## src/rtl/serial_subtractor_pkg.sv

```systemverilog
// Shared types and sizing helpers for the digit-serial subtractor.
package serial_subtractor_pkg;

    typedef enum logic [1:0] {
        IDLE,
        RUN,
        DONE
    } state_t;

    function automatic int unsigned ndig(int unsigned n, int unsigned digit);
        return n / digit;
    endfunction

    // Digit counter needs at least one bit even for a single-digit build.
    function automatic int unsigned cnt_w(int unsigned nd);
        return (nd > 1) ? $clog2(nd) : 1;
    endfunction

endpackage

```

## src/rtl/serial_subtractor_digit.sv

```systemverilog
// Combinational DIGIT-bit borrow-ripple subtractor: d = a_d - b_d - bin.
module digit_subtractor #(
    parameter int DIGIT = 1
) (
    input  logic [DIGIT-1:0] a_d,
    input  logic [DIGIT-1:0] b_d,
    input  logic             bin,
    output logic [DIGIT-1:0] d,
    output logic             bout
);

    always_comb begin : ripple
        logic br;
        br = bin;
        d  = '0;
        for (int unsigned i = 0; i < DIGIT; i++) begin
            d[i] = a_d[i] ^ b_d[i] ^ br;
            br   = (~a_d[i] & b_d[i]) | (~(a_d[i] ^ b_d[i]) & br);
        end
        bout = br;
    end

endmodule

```

## src/rtl/serial_subtractor.sv

```systemverilog
// Multi-cycle N-bit subtractor, DIGIT bits per clock, valid/ready on both sides.
// Optional signed-overflow output enabled by defining SUB_OVF_EN.
module serial_subtractor
    import serial_subtractor_pkg::*;
#(
    parameter int N     = 16,
    parameter int DIGIT = 1
) (
    input  logic         clk,
    input  logic         rst,
    input  logic         in_valid,
    output logic         in_ready,
    input  logic [N-1:0] a,
    input  logic [N-1:0] b,
    input  logic         Bin,
    output logic         out_valid,
    input  logic         out_ready,
    output logic [N-1:0] y,
    output logic         Bout
`ifdef SUB_OVF_EN
    ,
    output logic         ovf
`endif
);

    localparam int unsigned NDIG = ndig(N, DIGIT);
    localparam int unsigned CW   = cnt_w(NDIG);

    if (DIGIT < 1 || (N % DIGIT) != 0) begin : g_bad_digit
        $error("serial_subtractor: DIGIT must divide N");
    end

    state_t          state, state_n;
    logic [CW-1:0]   cnt;
    logic [N-1:0]    a_r, b_r;
    logic            br;
    logic [DIGIT-1:0] ad, bd, dd;
    logic            dbo;
    logic            last;

    assign ad   = a_r[cnt*DIGIT +: DIGIT];
    assign bd   = b_r[cnt*DIGIT +: DIGIT];
    assign last = (cnt == CW'(NDIG - 1));

    digit_subtractor #(.DIGIT(DIGIT)) u_digit (
        .a_d  (ad),
        .b_d  (bd),
        .bin  (br),
        .d    (dd),
        .bout (dbo)
    );

    always_comb begin
        state_n = state;
        case (state)
            IDLE:    if (in_valid && in_ready) state_n = RUN;
            RUN:     if (last) state_n = DONE;
            DONE:    if (out_ready) state_n = IDLE;
            default: state_n = IDLE;
        endcase
    end

    // Handshake outputs are flopped from the next state so they never glitch.
    always_ff @(posedge clk) begin
        if (rst) begin
            state     <= IDLE;
            in_ready  <= 1'b1;
            out_valid <= 1'b0;
        end else begin
            state     <= state_n;
            in_ready  <= (state_n == IDLE);
            out_valid <= (state_n == DONE);
        end
    end

    always_ff @(posedge clk) begin
        if (rst) begin
            cnt  <= '0;
            br   <= 1'b0;
            a_r  <= '0;
            b_r  <= '0;
            y    <= '0;
            Bout <= 1'b0;
`ifdef SUB_OVF_EN
            ovf  <= 1'b0;
`endif
        end else begin
            case (state)
                IDLE: begin
                    if (in_valid && in_ready) begin
                        a_r <= a;
                        b_r <= b;
                        br  <= Bin;
                        cnt <= '0;
                    end
                end
                RUN: begin
                    y[cnt*DIGIT +: DIGIT] <= dd;
                    br  <= dbo;
                    cnt <= cnt + CW'(1);
                    if (last) begin
                        cnt  <= '0;
                        Bout <= dbo;
`ifdef SUB_OVF_EN
                        // y's MSB is being written this edge, so take it from the digit result.
                        ovf  <= (a_r[N-1] ^ b_r[N-1]) & (dd[DIGIT-1] ^ a_r[N-1]);
`endif
                    end
                end
                DONE: begin
`ifdef SUB_OVF_EN
                    if (out_ready) ovf <= 1'b0;
`endif
                end
                default: ;
            endcase
        end
    end

endmodule
```

## config.mk

```make
export PLATFORM = asap7
export DESIGN_NAME = serial_subtractor
export DESIGN_NICKNAME = d
export VERILOG_FILES = /design/src/rtl/serial_subtractor_pkg.sv /design/src/rtl/serial_subtractor_digit.sv /design/src/rtl/serial_subtractor.sv
export SDC_FILE = /design/constraint.sdc
export NUM_CORES = 1
export LEC_CHECK = 0
export ABC_CLOCK_PERIOD_IN_PS = 910
export BUFFER_PORTS_ARGS = -buffer_cell BUFx2_ASAP7_75t_R
export CAP_MARGIN = 20
export CORE_ASPECT_RATIO = 0.6
export CORE_MARGIN = 2.5
export CORE_UTILIZATION = 61
export CORNER = BC
export DETAILED_ROUTE_END_ITERATION = 10
export HOLD_SLACK_MARGIN = 15.0
export PLACE_DENSITY = 0.91
export SLEW_MARGIN = 5
export SYNTH_ARGS = -nofsm -noshare
export SYNTH_HDL_FRONTEND = slang
export SYNTH_SLANG_ARGS = --single-unit
```

## constraint.sdc

```tcl
# times in ps, capacitances in fF
create_clock -name clk -period 910 [get_ports clk]
set_clock_uncertainty 10 [all_clocks]
set_input_delay 182 -clock clk [delete_from_list [all_inputs] [get_ports clk]]
set_output_delay 182 -clock clk [all_outputs]
set_load 3 [all_outputs]
```

## asap7_excerpts/config.mk

```make
# From asap7/config.mk (excerpt)
# The design's config.mk overrides what is set with ?=.
export DONT_USE_CELLS          = *x1p*_ASAP7* *xp*_ASAP7*
export DONT_USE_CELLS          += SDF* ICG*
export MIN_ROUTING_LAYER       ?= M2
export MIN_CLK_ROUTING_LAYER   ?= M4
export MAX_ROUTING_LAYER       ?= M7
```

## asap7_excerpts/tech.lef

```lef
# From asap7/lef/asap7_tech_1x_201209.lef (excerpt)
LAYER M1
  TYPE ROUTING ;
  DIRECTION VERTICAL ;
  PITCH 0.036 ;
  WIDTH 0.018 ;
END M1
LAYER M2
  TYPE ROUTING ;
  DIRECTION HORIZONTAL ;
  WIDTH 0.018 ;
  PITCH 0.045 0.036 ;
END M2
LAYER M3
  TYPE ROUTING ;
  DIRECTION VERTICAL ;
  PITCH 0.036 ;
  WIDTH 0.018 ;
END M3
LAYER M4
  TYPE ROUTING ;
  DIRECTION HORIZONTAL ;
  PITCH 0.048 ;
  WIDTH 0.024 ;
END M4
LAYER M5
  TYPE ROUTING ;
  DIRECTION VERTICAL ;
  PITCH 0.048 ;
  WIDTH 0.024 ;
END M5
LAYER M6
  TYPE ROUTING ;
  DIRECTION HORIZONTAL ;
  PITCH 0.064 ;
  WIDTH 0.032 ;
END M6
LAYER M7
  TYPE ROUTING ;
  DIRECTION VERTICAL ;
  PITCH 0.064 ;
  WIDTH 0.032 ;
  TYPE ROUTING ;
  DIRECTION VERTICAL ;
END M7
# From asap7/lef/asap7sc7p5t_28_R_1x_220121a.lef (excerpt)
SITE asap7sc7p5t
  CLASS CORE ;
  SIZE 0.054 BY 0.270 ;
END asap7sc7p5t
```

## asap7_excerpts/setRC.tcl

```tcl
# From asap7/setRC.tcl (excerpt)
# Resistance in kohm and capacitance in fF, per um of wire. Final timing uses extracted values instead.
set_layer_rc -layer M2 -resistance 4.62311E-02 -capacitance 1.84542E-01
set_layer_rc -layer M3 -resistance 3.63251E-02 -capacitance 1.53955E-01
set_layer_rc -layer M4 -resistance 2.03083E-02 -capacitance 1.89434E-01
set_layer_rc -layer M5 -resistance 1.93005E-02 -capacitance 1.71593E-01
set_layer_rc -layer M6 -resistance 1.18619E-02 -capacitance 1.76146E-01
set_layer_rc -layer M7 -resistance 1.25311E-02 -capacitance 1.47030E-01
set_wire_rc -signal -resistance 3.23151E-02 -capacitance 1.73323E-01
set_wire_rc -clock -resistance 5.13971E-02 -capacitance 1.44549E-01
```

## asap7_excerpts/cells.lib

```liberty
/* Parts of the Liberty data used for synthesis and timing (excerpt, values as in the source). It
   holds, for a selection of cell families, the type with the most total area after synthesis (run
   1). It also covers part of the worst setup path after layout (run 1). Some of that path's arcs
   have their delay table, in full. Further tables are examples, with their first few index points
   only. All files have the units and conditions of the first. Other cells, attributes and tables
   are omitted. */
/* asap7/lib/NLDM/asap7sc7p5t_INVBUF_RVT_FF_nldm_220122.lib.gz */
library (asap7sc7p5t_INVBUF_RVT_FF_nldm_211120) {
  delay_model : table_lookup;
  capacitive_load_unit (1,ff);
  leakage_power_unit : "1pW";
  time_unit : "1ps";
  voltage_unit : "1V";
  nom_temperature : 0;
  nom_voltage : 0.77;
  operating_conditions (PVT_0P77V_0C) {
    process : 1;
    temperature : 0;
    voltage : 0.77;
  }
  cell (INVx1_ASAP7_75t_R) {
    area : 0.04374;
    leakage_power () {
      value : 32.6162;
    }
    pin (Y) {
      direction : output;
      function : "!A";
    }
    pin (A) {
      direction : input;
      capacitance : 0.683716;
      rise_capacitance : 0.683678;
      fall_capacitance : 0.683716;
    }
  }
}
/* asap7/lib/NLDM/asap7sc7p5t_OA_RVT_FF_nldm_211120.lib.gz */
library (asap7sc7p5t_OA_RVT_FF_nldm_211120) {
  cell (OA211x2_ASAP7_75t_R) {
    area : 0.11664;
    leakage_power () {
      value : 109.87;
    }
    pin (Y) {
      direction : output;
      function : "(A1 * B * C) + (A2 * B * C)";
    }
    pin (A1) {
      direction : input;
      capacitance : 0.541166;
      rise_capacitance : 0.536639;
      fall_capacitance : 0.541166;
    }
    pin (A2) {
      direction : input;
      capacitance : 0.570419;
      rise_capacitance : 0.570067;
      fall_capacitance : 0.570419;
    }
    pin (B) {
      direction : input;
      capacitance : 0.437017;
      rise_capacitance : 0.437017;
      fall_capacitance : 0.430291;
    }
    pin (C) {
      direction : input;
      capacitance : 0.447261;
      rise_capacitance : 0.447261;
      fall_capacitance : 0.439142;
    }
  }
}
/* asap7/lib/NLDM/asap7sc7p5t_SIMPLE_RVT_FF_nldm_211120.lib.gz */
library (asap7sc7p5t_SIMPLE_RVT_FF_nldm_250407) {
  lu_table_template (delay_template_7x7) {
    variable_1 : input_net_transition;
    variable_2 : total_output_net_capacitance;
  }
  cell (AND3x1_ASAP7_75t_R) {
    area : 0.08748;
    cell_leakage_power : 64.4823;
    leakage_power () {
      value : 64.4823;
    }
    pin (Y) {
      direction : output;
      function : "(A * B * C)";
    }
    pin (A) {
      direction : input;
      capacitance : 0.653322;
      rise_capacitance : 0.652422;
      fall_capacitance : 0.653322;
    }
    pin (B) {
      direction : input;
      capacitance : 0.612447;
      rise_capacitance : 0.612447;
      fall_capacitance : 0.601276;
    }
    pin (C) {
      direction : input;
      capacitance : 0.645417;
      rise_capacitance : 0.645417;
      fall_capacitance : 0.633478;
    }
  }
  cell (NAND2x1_ASAP7_75t_R) {
    area : 0.08748;
    cell_leakage_power : 73.0228;
    leakage_power () {
      value : 73.0228;
    }
    pin (Y) {
      direction : output;
      function : "(!A) + (!B)";
    }
    pin (A) {
      direction : input;
      capacitance : 1.07898;
      rise_capacitance : 1.07898;
      fall_capacitance : 1.04531;
    }
    pin (B) {
      direction : input;
      capacitance : 1.08055;
      rise_capacitance : 1.07894;
      fall_capacitance : 1.08055;
    }
  }
  cell (OR4x1_ASAP7_75t_R) {
    area : 0.10206;
    pin (Y) {
      direction : output;
      function : "(A) + (B) + (C) + (D)";
      timing () {
        related_pin : "A";
        timing_sense : positive_unate;
        timing_type : combinational;
        cell_fall (delay_template_7x7) {
          index_1 ("5, 10, 20, 40, 80, 160, 320");
          index_2 ("0.72, 1.44, 2.88, 5.76, 11.52, 23.04, 46.08");
          values ( \
            "21.6998, 24.5747, 29.284, 37.2037, 51.3206, 78.2612, 131.569", \
            "22.7491, 25.6279, 30.3266, 38.2458, 52.3677, 79.3021, 132.608", \
            "25.4538, 28.3186, 33.0125, 40.9382, 55.0602, 81.9959, 135.314", \
            "30.3312, 33.297, 38.0753, 46.0905, 60.2347, 87.1943, 140.498", \
            "37.6556, 40.5978, 45.3613, 53.4889, 67.9403, 95.1434, 148.431", \
            "48.9856, 52.0806, 56.9736, 65.1252, 79.5009, 106.748, 160.398", \
            "67.2928, 70.6477, 75.931, 84.2752, 98.6505, 125.812, 179.486" \
          );
        }
      }
    }
    pin (A) {
      direction : input;
      capacitance : 0.65693;
      rise_capacitance : 0.65693;
      fall_capacitance : 0.65538;
    }
    pin (B) {
      direction : input;
      capacitance : 0.613645;
      rise_capacitance : 0.602144;
      fall_capacitance : 0.613645;
    }
    pin (C) {
      direction : input;
      capacitance : 0.612334;
      rise_capacitance : 0.599666;
      fall_capacitance : 0.612334;
    }
    pin (D) {
      direction : input;
      capacitance : 0.630443;
      rise_capacitance : 0.61667;
      fall_capacitance : 0.630443;
    }
  }
}
/* asap7/lib/NLDM/asap7sc7p5t_SEQ_RVT_FF_nldm_220123.lib */
library (asap7sc7p5t_SEQ_RVT_FF_nldm_220123) {
  lu_table_template (delay_template_7x7) {
    variable_1 : input_net_transition;
    variable_2 : total_output_net_capacitance;
  }
  power_lut_template (passive_power_template_7x1) {
    variable_1 : input_transition_time;
  }
  cell (DFFHQNx1_ASAP7_75t_R) {
    area : 0.2916;
    leakage_power () {
      value : 150.698;
    }
    pin (QN) {
      direction : output;
      function : "IQN";
      timing () {
        related_pin : "CLK";
        timing_sense : non_unate;
        timing_type : rising_edge;
        cell_rise (delay_template_7x7) {
          index_1 ("5, 10, 20, 40, 80, 160, 320");
          index_2 ("0.72, 1.44, 2.88, 5.76, 11.52, 23.04, 46.08");
          values ( \
            "33.7549, 37.0862, 42.5329, 51.6495, 67.6078, 98.0141, 158.312", \
            "35.3278, 38.6193, 44.0722, 53.2093, 69.1807, 99.5755, 159.863", \
            "37.8917, 41.225, 46.6707, 55.7888, 71.7458, 102.15, 162.447", \
            "41.5975, 44.9369, 50.3807, 59.4977, 75.4545, 105.863, 166.15", \
            "46.4214, 49.7606, 55.2055, 64.3239, 80.2705, 110.691, 170.977", \
            "52.6827, 56.0193, 61.4665, 70.5944, 86.5556, 116.977, 177.287", \
            "60.1412, 63.481, 68.9239, 78.0464, 94.0076, 124.42, 184.711" \
          );
        }
      }
    }
    pin (CLK) {
      direction : input;
      capacitance : 0.52201;
      rise_capacitance : 0.517449;
      fall_capacitance : 0.52201;
      internal_power () {
        when : "(!D * !QN)";
        fall_power (passive_power_template_7x1) {
          index_1 ("5, 10");
          values ( \
            "0.729938, 0.724046" \
          );
        }
      }
    }
    pin (D) {
      direction : input;
      capacitance : 0.62135;
      rise_capacitance : 0.62135;
      fall_capacitance : 0.619256;
    }
    ff (IQN,IQNN) {
      clocked_on : "CLK";
      next_state : "!D";
    }
  }
}
```

Word-level counts from Yosys, hierarchy flattened --
Index checks and enable logic that the tools add are counted.
Operators by class: reductions and logical operators 8, shifts and indexed selects 2, add/sub/neg operators 1, muxes and demuxes 12, bitwise operators 7, order comparisons 2, equality and inequality tests 5
Operators with widths (count):
- variable part select 16 x 5 -> 1 bit | 2
- bitwise mux 16 bit | 1
- 2-to-1 mux 4 bit | 2
- one-hot mux 4 bit (2 select lines) | 1
- 2-to-1 mux 2 bit | 3
- one-hot mux 2 bit (3 select lines) | 1
- AND reduction 2 bit | 3
- < comparator 4 x 5 -> 1 bit, second input constant | 1
- adder 4 x 1 -> 4 bit, second input constant | 1
- demux 1 bit (select 4 bit) | 1
- == test 2 bit, second input constant | 2
- == test 4 bit, second input constant | 1
- greater-or-equal comparator 4 x 1 -> 1 bit, second input constant | 1
- zero test 2 bit | 2
- bitwise AND 1 bit | 2
- == test 2 x 1 -> 1 bit, second input constant | 1
- logical AND 1 bit | 2
- 2-to-1 mux 1 bit | 2
- inequality test 2 bit, second input constant | 1
- NOT 1 bit | 2
- one-hot mux 1 bit (2 select lines) | 1
- nonzero test 2 bit | 1
- bitwise XOR 1 bit | 2
- OR 1 bit | 1
Storage, ports and cells: output and inout port bits 19, word-level logic and storage cells 46, bits of input ports 37, bits in registers 58

Logic depth before layout (Yosys ltp) --
Gate-level depths: netlist (run 1).
depth in word-level cells 6, depth in mapped cells 11, mapped depth without buffers 9

Cells and area by module --
From an unflattened synthesis (run 1), not the netlist that was laid out.
Unflattened totals: cells, all modules 319, area total of the unflattened synthesis 40.489 um^2
Modules (own cells, without submodules):
- serial_subtractor | sequential area each 16.621 um^2, area an instance 40.139 um^2, cells each 316, instances 1
- digit_subtractor | sequential area each 0.000 um^2, area an instance 0.350 um^2, cells each 3, instances 1

Least setup slack after synthesis (run 1) --
No wires, ideal clock.
kind reg2reg, start point reg cnt[1], end point reg y[5], required time 884.7 ps, period minus slack after synthesis 322.4 ps, path slack 587.6 ps, arrival 297.1 ps, stages on the path, launching flop included 10, path buffers 3, setup time 15.3 ps, cell sequence DFFHQNx1 -> BUFx3 -> BUFx2 -> OA211x2 -> OA33x2 -> NAND2x1 -> FAx1 -> BUFx2 -> OR3x1 -> AND3x1
On the way: elaborated cells between the ends (all ways) 10, those cells by class 2 x order compare; 2 x shift; 3 x mux; 2 x bitwise; 1 x reduce/logical
RTL lines:
- from (decl) | line serial_subtractor.sv:34 | logic [CW-1:0] cnt;
- from (signal assigned) | line serial_subtractor.sv:100 | cnt <= cnt + CW'(1);
- variable part select 16 x 5 -> 1 bit (on tied branches) | line serial_subtractor.sv:41, serial_subtractor.sv:42
- bitwise XOR 1 bit * (2 in series) | line serial_subtractor_digit.sv:17 | d[i] = a_d[i] ^ b_d[i] ^ br;
- net dd | line serial_subtractor.sv:37 | logic [DIGIT-1:0] ad, bd, dd;
- bitwise mux 16 bit * | line serial_subtractor.sv:98 | y[cnt*DIGIT +: DIGIT] <= dd;
- to (signal assigned) | line serial_subtractor.sv:82 | y <= '0;
- to (signal, indexed assignment) | line serial_subtractor.sv:98
- to (decl) | line serial_subtractor.sv:18 | output logic [N-1:0] y,
The timed path passes the listed nets; every way through them passes the cells marked *. A chain may end at the register's enable or synchronous reset.

Final worst setup path (run 1) --
start point reg cnt[1], end point reg y[8]
Same word-level chain as after synthesis.

Use of the excerpt's cells after synthesis (run 1) --
Instances and area:
- DFFHQNx1 | count 57, area of all instances 16.621 um^2
- OA211x2 | count 56, area of all instances 6.532 um^2
- NAND2x1 | count 57, area of all instances 4.986 um^2
- INVx1 | count 42, area of all instances 1.837 um^2
- AND3x1 | count 15, area of all instances 1.312 um^2
- OR4x1 | count 8, area of all instances 0.816 um^2
- other types (20) | count 83, area of all instances 8.486 um^2
- all cells | count 318, area of all instances 40.591 um^2

Cell delays on the worst setup path of the routed design (run 1) --
With extracted wires. A load is pins plus wire; the timer also models wire resistance, so a delay can differ from the table's value at that load.
Launch: kind reg2reg, launch clock arrival 44.5 ps
Arcs:
- DFFHQNx1 | timing arc CLK -> QN, edge in and out rise -> rise, input wire delay 0.0 ps, input slew 21.7 ps, fanout 22, load capacitance 19.91 fF, arc delay 93.4 ps, arrival at the output 137.9 ps
- BUFx12 | timing arc A -> Y, edge in and out rise -> rise, input wire delay 2.1 ps, input slew 128.7 ps, fanout 20, load capacitance 19.11 fF, arc delay 41.2 ps, arrival at the output 181.1 ps
- NAND2x1 | timing arc B -> Y, edge in and out rise -> fall, input wire delay 5.3 ps, input slew 26.8 ps, fanout 1, load capacitance 0.53 fF, arc delay 7.3 ps, arrival at the output 193.7 ps
- OA211x2 | timing arc B -> Y, edge in and out fall -> fall, input wire delay 0.0 ps, input slew 9.3 ps, fanout 1, load capacitance 0.63 fF, arc delay 25.3 ps, arrival at the output 219.1 ps
- OA33x2 | timing arc A2 -> Y, edge in and out fall -> fall, input wire delay 0.1 ps, input slew 10.8 ps, fanout 1, load capacitance 0.74 fF, arc delay 28.8 ps, arrival at the output 248.0 ps
- AND2x2 | timing arc A -> Y, edge in and out fall -> fall, input wire delay 0.1 ps, input slew 11.2 ps, fanout 1, load capacitance 1.71 fF, arc delay 17.3 ps, arrival at the output 265.3 ps
- FAx1 | timing arc CI -> SN, edge in and out fall -> fall, input wire delay 0.1 ps, input slew 8.0 ps, fanout 16, load capacitance 12.81 fF, arc delay 162.4 ps, arrival at the output 427.8 ps
- OR4x1 | timing arc A -> Y, edge in and out fall -> fall, input wire delay 3.5 ps, input slew 256.6 ps, fanout 1, load capacitance 0.69 fF, arc delay 59.9 ps, arrival at the output 491.2 ps
- OA211x2 | timing arc B -> Y, edge in and out fall -> fall, input wire delay 0.1 ps, input slew 13.7 ps, fanout 1, load capacitance 0.68 fF, arc delay 26.8 ps, arrival at the output 518.0 ps
At the end point: arrival 518.1 ps, required time 943.1 ps, path slack 425.1 ps

==> results of run 1 <==
synthesized netlist by cell type, drive strengths merged (3+ instances only):
cell type  instances
AND3              15
AO21               5
AOI21              5
BUF               27
DFFHQN            57
INV               45
NAND2             57
OA211             56
OA33               4
OAI21             11
OR2                3
OR3               14
OR4                8
final timing paths:
kind	start	to	slack (ps)	cells after the start
hold / removal	y[2]$_SDFFE_PP0P_	y[2]$_SDFFE_PP0P_	36	2
setup reg to reg	cnt[1]$_SDFFE_PP0P_	y[8]$_SDFFE_PP0P_	425	8
hold reg to reg	y[2]$_SDFFE_PP0P_	y[2]$_SDFFE_PP0P_	36	2
setup / recovery	cnt[1]$_SDFFE_PP0P_	y[8]$_SDFFE_PP0P_	425	8
sequential cells by signal, summed over array words and instances, names as in the netlist:
signal     count
cnt            4
in_ready       1
state          1
a_r           16
y             16
Bout           1
br             1
b_r           16
out_valid      1
per-layer routing:
| metal | up-vias | GRT usage | share of wire | wire [um] |
|---|---|---|---|---|
| M7 | - | 0 | 0 | 0 |
| M6 | 0 | 0 | 0 | 0 |
| M5 | 0 | 0.0155 | 0.039 | 34 |
| M4 | 44 | 0.0355 | 0.13 | 116 |
| M3 | 229 | 0.105 | 0.44 | 384 |
| M2 | 1539 | 0.134 | 0.39 | 340 |
| M1 | 1172 | - | - | - |
critical path, delay by kind of cell (launching register included):
kind                       cells  cell delay [ps]
adders and majority gates      1              162
AOI/OAI and AO/OA              3               81
and+or+nand+nor                3               85
buffers and inverters          1               41
DFF                            1               93
layout make-up:
type                    instances  area, um^2
multi-input cells             189        19.6
repair buffers                 56        4.24
well taps                      44        1.28
flip-flops and latches         57        16.6
fillers                       306        15.9
inverters                      45        2.01
clock buffers                  16        2.58
power breakdown:
group | internal (mW) | switching [mW]
Clock | 0.0741 | 0.0370
Sequential | 0.103 | 0.00643
Combinational | 0.0218 | 0.0208
per-stage QoR:
step / std cells / hold WS, ps / worst slack (ps)
2_1_floorplan: 318 / 34.1 / 588
3_3_place_gp: 390 / 35.4 / 420
3_5_place_dp: 390 / 35.9 / 407
4_1_cts: 406 / 36.3 / 412
5_1_grt: 407 / 37.7 / 412
6_report: 407 / 36.2 / 425
cell families after synthesis:
| logic type | share of synthesized area |
|---|---|
| AND/OR/NAND/NOR | 0.229 |
| adder cells (fa/ha/maj) | 0.00503 |
| buffers and inverters | 0.108 |
| AO/OA/AOI/OAI | 0.249 |
| flip-flops | 0.409 |
==> key figures, run 1 <==
Cells and area
  • Final Util: 0.745
  • Commonest non-fill, non-tap cell in the layout: BUFx2
  • Share of cells above drive strength 1: 0.399
  • Commonest cells after routing, fill and taps aside: BUFx2, DFFHQNx1, NAND2x1
  • Area added between synthesis and finish: 14.2%
  • Fin area: about 46 um^2
  • Nets: approximately 400
  • Antenna Cells: 0

Drt
  • Wire per inst: 2.15 um
  • DRT Wirelength: 875 um
  • Iter 0 DRT Violations: 94
  • Post-route ant nets: 0
  • Via density: approximately 7.3
  • Vias: 2,984
  • DRC: 0
  • First-pass detailed-route iteration total: 4

GRT
  • Largest net degree at the start of global routing: 67
  • Number of global-route vias before repair: between 2,000 and 3,000
  • Tot GR Track Use: 0.0594
  • Total gr overflow: 0
  • Wire length of the first global-routing pass: ~1.3 mm

Clock tree
  • Clk Latency, worst-skew pair: 46 ps
  • Max clock buf depth: 2
  • Post-CTS Setup Bufs: 0
  • Post-cts resize count: 0
  • Root buffer cell: BUFx2
  • CTS buffer count: 9
  • CTS tree: built
  • H-tree depth: 3
  • Clk pin slew, worst setup/hold paths: 23 ps
  • Hold Buf Count CTS: 0
  • Clock sink count: 57

Worst setup path
  • Startpoint types: flop
  • Worst Path Required: roughly 940 ps
  • Worst path max stage delay: 162 ps
  • CP Class: flop to flop
  • Largest fanout on the critical path: 22
  • Crit-path cells: BUFx12 -> NAND2x1 -> OA211x2 -> OA33x2 -> AND2x2 -> FAx1 -> OR4x1 -> OA211x2
  • Slowest CP cell: FAx1
  • Most frequent CP cell: OA211x2
  • Crit. End Element: flop
  • WP data arrival: 518 ps

Pwr
  • Design Power: between 0.2 and 0.3 mW
  • P_leak: 29.3 nW
  • Worst vdd ir: 3.00 mV
  • Power Density: ~5700 mW/mm^2

STA
  • Final period utilization: 0.533
  • Setup violations, final: 0
  • Max Fclk: approximately 2100 MHz
  • Max Slew Vio Count: 0
  • Slew HR: 0.174
  • RSZ-0062 raised after global routing: no
  • Worst-Margin Slew: 264 ps
  • Final Hold Fails: 0
  • Final min period: 485 ps
  • Final setup TNS: 0 ps

Die
  • Die area: ~180 um^2
  • Chip width: 15.5 um
  • CORE AREA: 62.2 um^2
  • Initial core utilization: 0.652
  • I/O Pins: between 50 and 60
  • Die Span Y: roughly 11 um
  • Num rows: 22

Place
  • Port Buffers: 55
  • Area after DPL: around 44 um^2
  • Gpl congestion: between 0.5 and 0.6
  • Hpwl dp: 620 um

Yosys
  • YS warnings: 1
  • Area leader, netlist: DFFHQNx1
  • Ys async rst share: 0
  • Synth top area share: 0.409
  • Synth Flop Type: DFFHQNx1
  • Post-Synthesis Cells: 318
  • Synth area leaders: DFFHQNx1, OA211x2, NAND2x1
  • #FFs+latches synth: 57
  • Synthesized area: about 40 um^2
  • Post-synthesis sequential area ratio: 0.409
  • Post-synth cell types: 26
  • Syn avg cell area: 0.128 um^2
  • Syn nets: approximately 360

Flow run
  • MaxCap Viol Count: 0

Outcome
  • Status: completed

Hold path
  • Worst Hold Class: flop to flop
No activity file was read; power rests on OpenSTA's default activity.
==> run 2: changes to the inputs <==
--- a/config.mk
+++ b/config.mk
@@ -5,16 +5,16 @@
 export SDC_FILE = /design/constraint.sdc
 export NUM_CORES = 1
 export LEC_CHECK = 0
-export ABC_CLOCK_PERIOD_IN_PS = 910
+export ABC_CLOCK_PERIOD_IN_PS = 400
 export BUFFER_PORTS_ARGS = -buffer_cell BUFx2_ASAP7_75t_R
 export CAP_MARGIN = 20
 export CORE_ASPECT_RATIO = 0.6
 export CORE_MARGIN = 2.5
-export CORE_UTILIZATION = 61
+export CORE_UTILIZATION = 51
 export CORNER = BC
 export DETAILED_ROUTE_END_ITERATION = 10
 export HOLD_SLACK_MARGIN = 15.0
-export PLACE_DENSITY = 0.91
+export PLACE_DENSITY = 0.82
 export SLEW_MARGIN = 5
 export SYNTH_ARGS = -nofsm -noshare
 export SYNTH_HDL_FRONTEND = slang
==> constraint.sdc (replaced) <==
# times in ps, capacitances in fF
create_clock -name clk -period 400 [get_ports clk]
set_clock_uncertainty 10 [all_clocks]
set_input_delay 80 -clock clk [delete_from_list [all_inputs] [get_ports clk]]
set_output_delay 80 -clock clk [all_outputs]
set_load 3 [all_outputs]
==> run 2 against run 1 <==
  * Wire length shrank 2.9%
  * Cell count increased by 1.7%
  * Critical path depth unchanged
  * Sequential cell count unchanged
  * Combinational power increased by 120%
  * Sequential share of layout area grew 0.090 points
  * Register-to-register slack worse by 330 ps
  * Via count is 2.8% lower
  * Design area fell by 0.25%
  * Critical endpoint is now y[4]$_SDFFE_PP0P_
  * Largest power group is now registers
  * Highest routed layer unchanged
==> key figures, run 2 (synthesized netlist as in run 1, its figures left out) <==
STA
  • Final period utilization: 0.757
  • Worst-Margin Slew: 98.2 ps
  • RSZ-0062 raised after global routing: no
  • Slew HR: 0.693
  • Setup violations, final: 0
  • Max Slew Vio Count: 0
  • Final Hold Fails: 0
  • Final setup TNS: 0 ps
  • Max Fclk: between 3000 and 4000 MHz
  • Final min period: just over 300 ps

Cells and area
  • Biggest regs: a_r x16, b_r x16, y x16
  • Nets: 400
  • Antenna Cells: 0
  • Commonest cells after routing, fill and taps aside: DFFHQNx1, NAND2x1, BUFx2
  • Storage cell area: approximately 17 um^2
  • Final Util: 0.623
  • Share of cells above drive strength 1: 0.404
  • Multi-input gate area: 19.6 um^2
  • Area added between synthesis and finish: 13.9%
  • Fin area: about 46 um^2
  • Filler instances: 392

Clock tree
  • CTS tree: built
  • Max clock buf depth: 2
  • CTS buffer count: 9
  • Post-cts resize count: 0
  • Hold Buf Count CTS: 0
  • Clock sink count: 57
  • Clk Latency, worst-skew pair: about 46 ps
  • H-tree depth: 3
  • Root buffer cell: BUFx4
  • Post-CTS Setup Bufs: 0
  • Clk pin slew, worst setup/hold paths: between 15 and 20 ps

Worst setup path
  • Startpoint types: flop
  • WP buf/inv: 2
  • Cell family with most CP delay: compound AO/OA/AOI/OAI gates
  • Worst Path Required: 435 ps
  • Most frequent CP cell: OA211x2
  • CP Class: flop to flop
  • Crit-path cells: INVx2 -> OA211x2 -> OA33x2 -> AND2x2 -> FAx1 -> BUFx3 -> OR4x1 -> OA211x2
  • Largest fanout on the critical path: 17
  • Slowest CP cell: DFFHQNx1
  • WP data arrival: around 340 ps
  • Crit. End Element: flop
  • Worst path max stage delay: roughly 74 ps

Die
  • Die area: about 200 um^2
  • CORE AREA: about 74 um^2
  • Num rows: 24
  • Chip width: between 15 and 20 um
  • I/O Pins: 56
  • Die Span Y: about 12 um
  • Initial core utilization: 0.547

Flow run
  • MaxCap Viol Count: 0

GRT
  • Total gr overflow: 0
  • Largest net degree at the start of global routing: 44
  • Tot GR Track Use: 0.0540
  • Number of global-route vias before repair: 2,634
  • Wire length of the first global-routing pass: 1.34 mm

Place
  • Gpl congestion: between 0.5 and 0.6
  • Area after DPL: 44.1 um^2
  • Port Buffers: 55
  • Hpwl dp: around 630 um

Drt
  • Iter 0 DRT Violations: approximately 120
  • Vias: 2,900
  • Via density: 7.00
  • Wire per inst: approximately 2.1 um
  • First-pass detailed-route iteration total: 3
  • DRT Wirelength: ~850 um
  • DRC: 0
  • Post-route ant nets: 0

Pwr
  • Design Power: around 0.56 mW
  • P_leak: between 20 and 30 nW
  • Power Density: around 12,000 mW/mm^2
  • Worst vdd ir: around 2.6 mV

Outcome
  • Status: completed

Hold path
  • Worst Hold Class: flop to flop
run 2: cell types whose count changed in the layout (fill, tap and decap cells not counted), sizes merged:
cell	delta
BUF	+3
run 2: cell type report:
cell class	count	area share
inverters	45	0.0435
multi-input cells	189	0.424
repair buffers	60	0.0975
clock buffers	15	0.0451
well taps	48	0.0303
flip-flops and latches	57	0.360
run 2: metal layers:
metal / vias to the layer above / track usage / wire, um
M1: 1179 / - / -
M4: 43 / 0.0369 / 117
M2: 1500 / 0.127 / 354
M5: 0 / 0.0192 / 41
M6: 0 / 0 / 0
M7: - / 0 / 0
M3: 178 / 0.0837 / 337
run 2: report_power, final:
part / total, mW / switching [mW] / internal, mW / leakage (nW)
clock network: 0.212 / 0.0792 / 0.132 / 1.77
logic: 0.0957 / 0.0478 / 0.0479 / 17.7
registers: 0.250 / 0.0135 / 0.236 / 9.25
run 2: final timing paths:
path	slack, ps	depth (start not counted)	start	endpoint
worst max-delay path	97	8	cnt[0]$_SDFFE_PP0P_	y[4]$_SDFFE_PP0P_
worst min-delay path	36	2	y[1]$_SDFFE_PP0P_	y[1]$_SDFFE_PP0P_
worst min register to register	36	2	y[1]$_SDFFE_PP0P_	y[1]$_SDFFE_PP0P_
worst max register to register	97	8	cnt[0]$_SDFFE_PP0P_	y[4]$_SDFFE_PP0P_
run 2: worst reg2reg max path, delay by kind of cell (launching register included):
family	cells	stage delay [ps]
AO/OA/AOI/OAI	3	92
adder cells (fa/ha/maj)	1	28
buffers and inverters	2	54
flip-flops	1	74
AND/OR/NAND/NOR	2	45
run 2: metrics by stage:
step                setup slack [ps]  hold WS, ps  std cells
finish                          97.4         35.7        414
global route                    88.8         37.4        414
CTS                             99.3         35.9        414
detailed placement              93.5         35.5        399
global placement                99.8         35.6        399
floorplan                       77.6         34.1        318
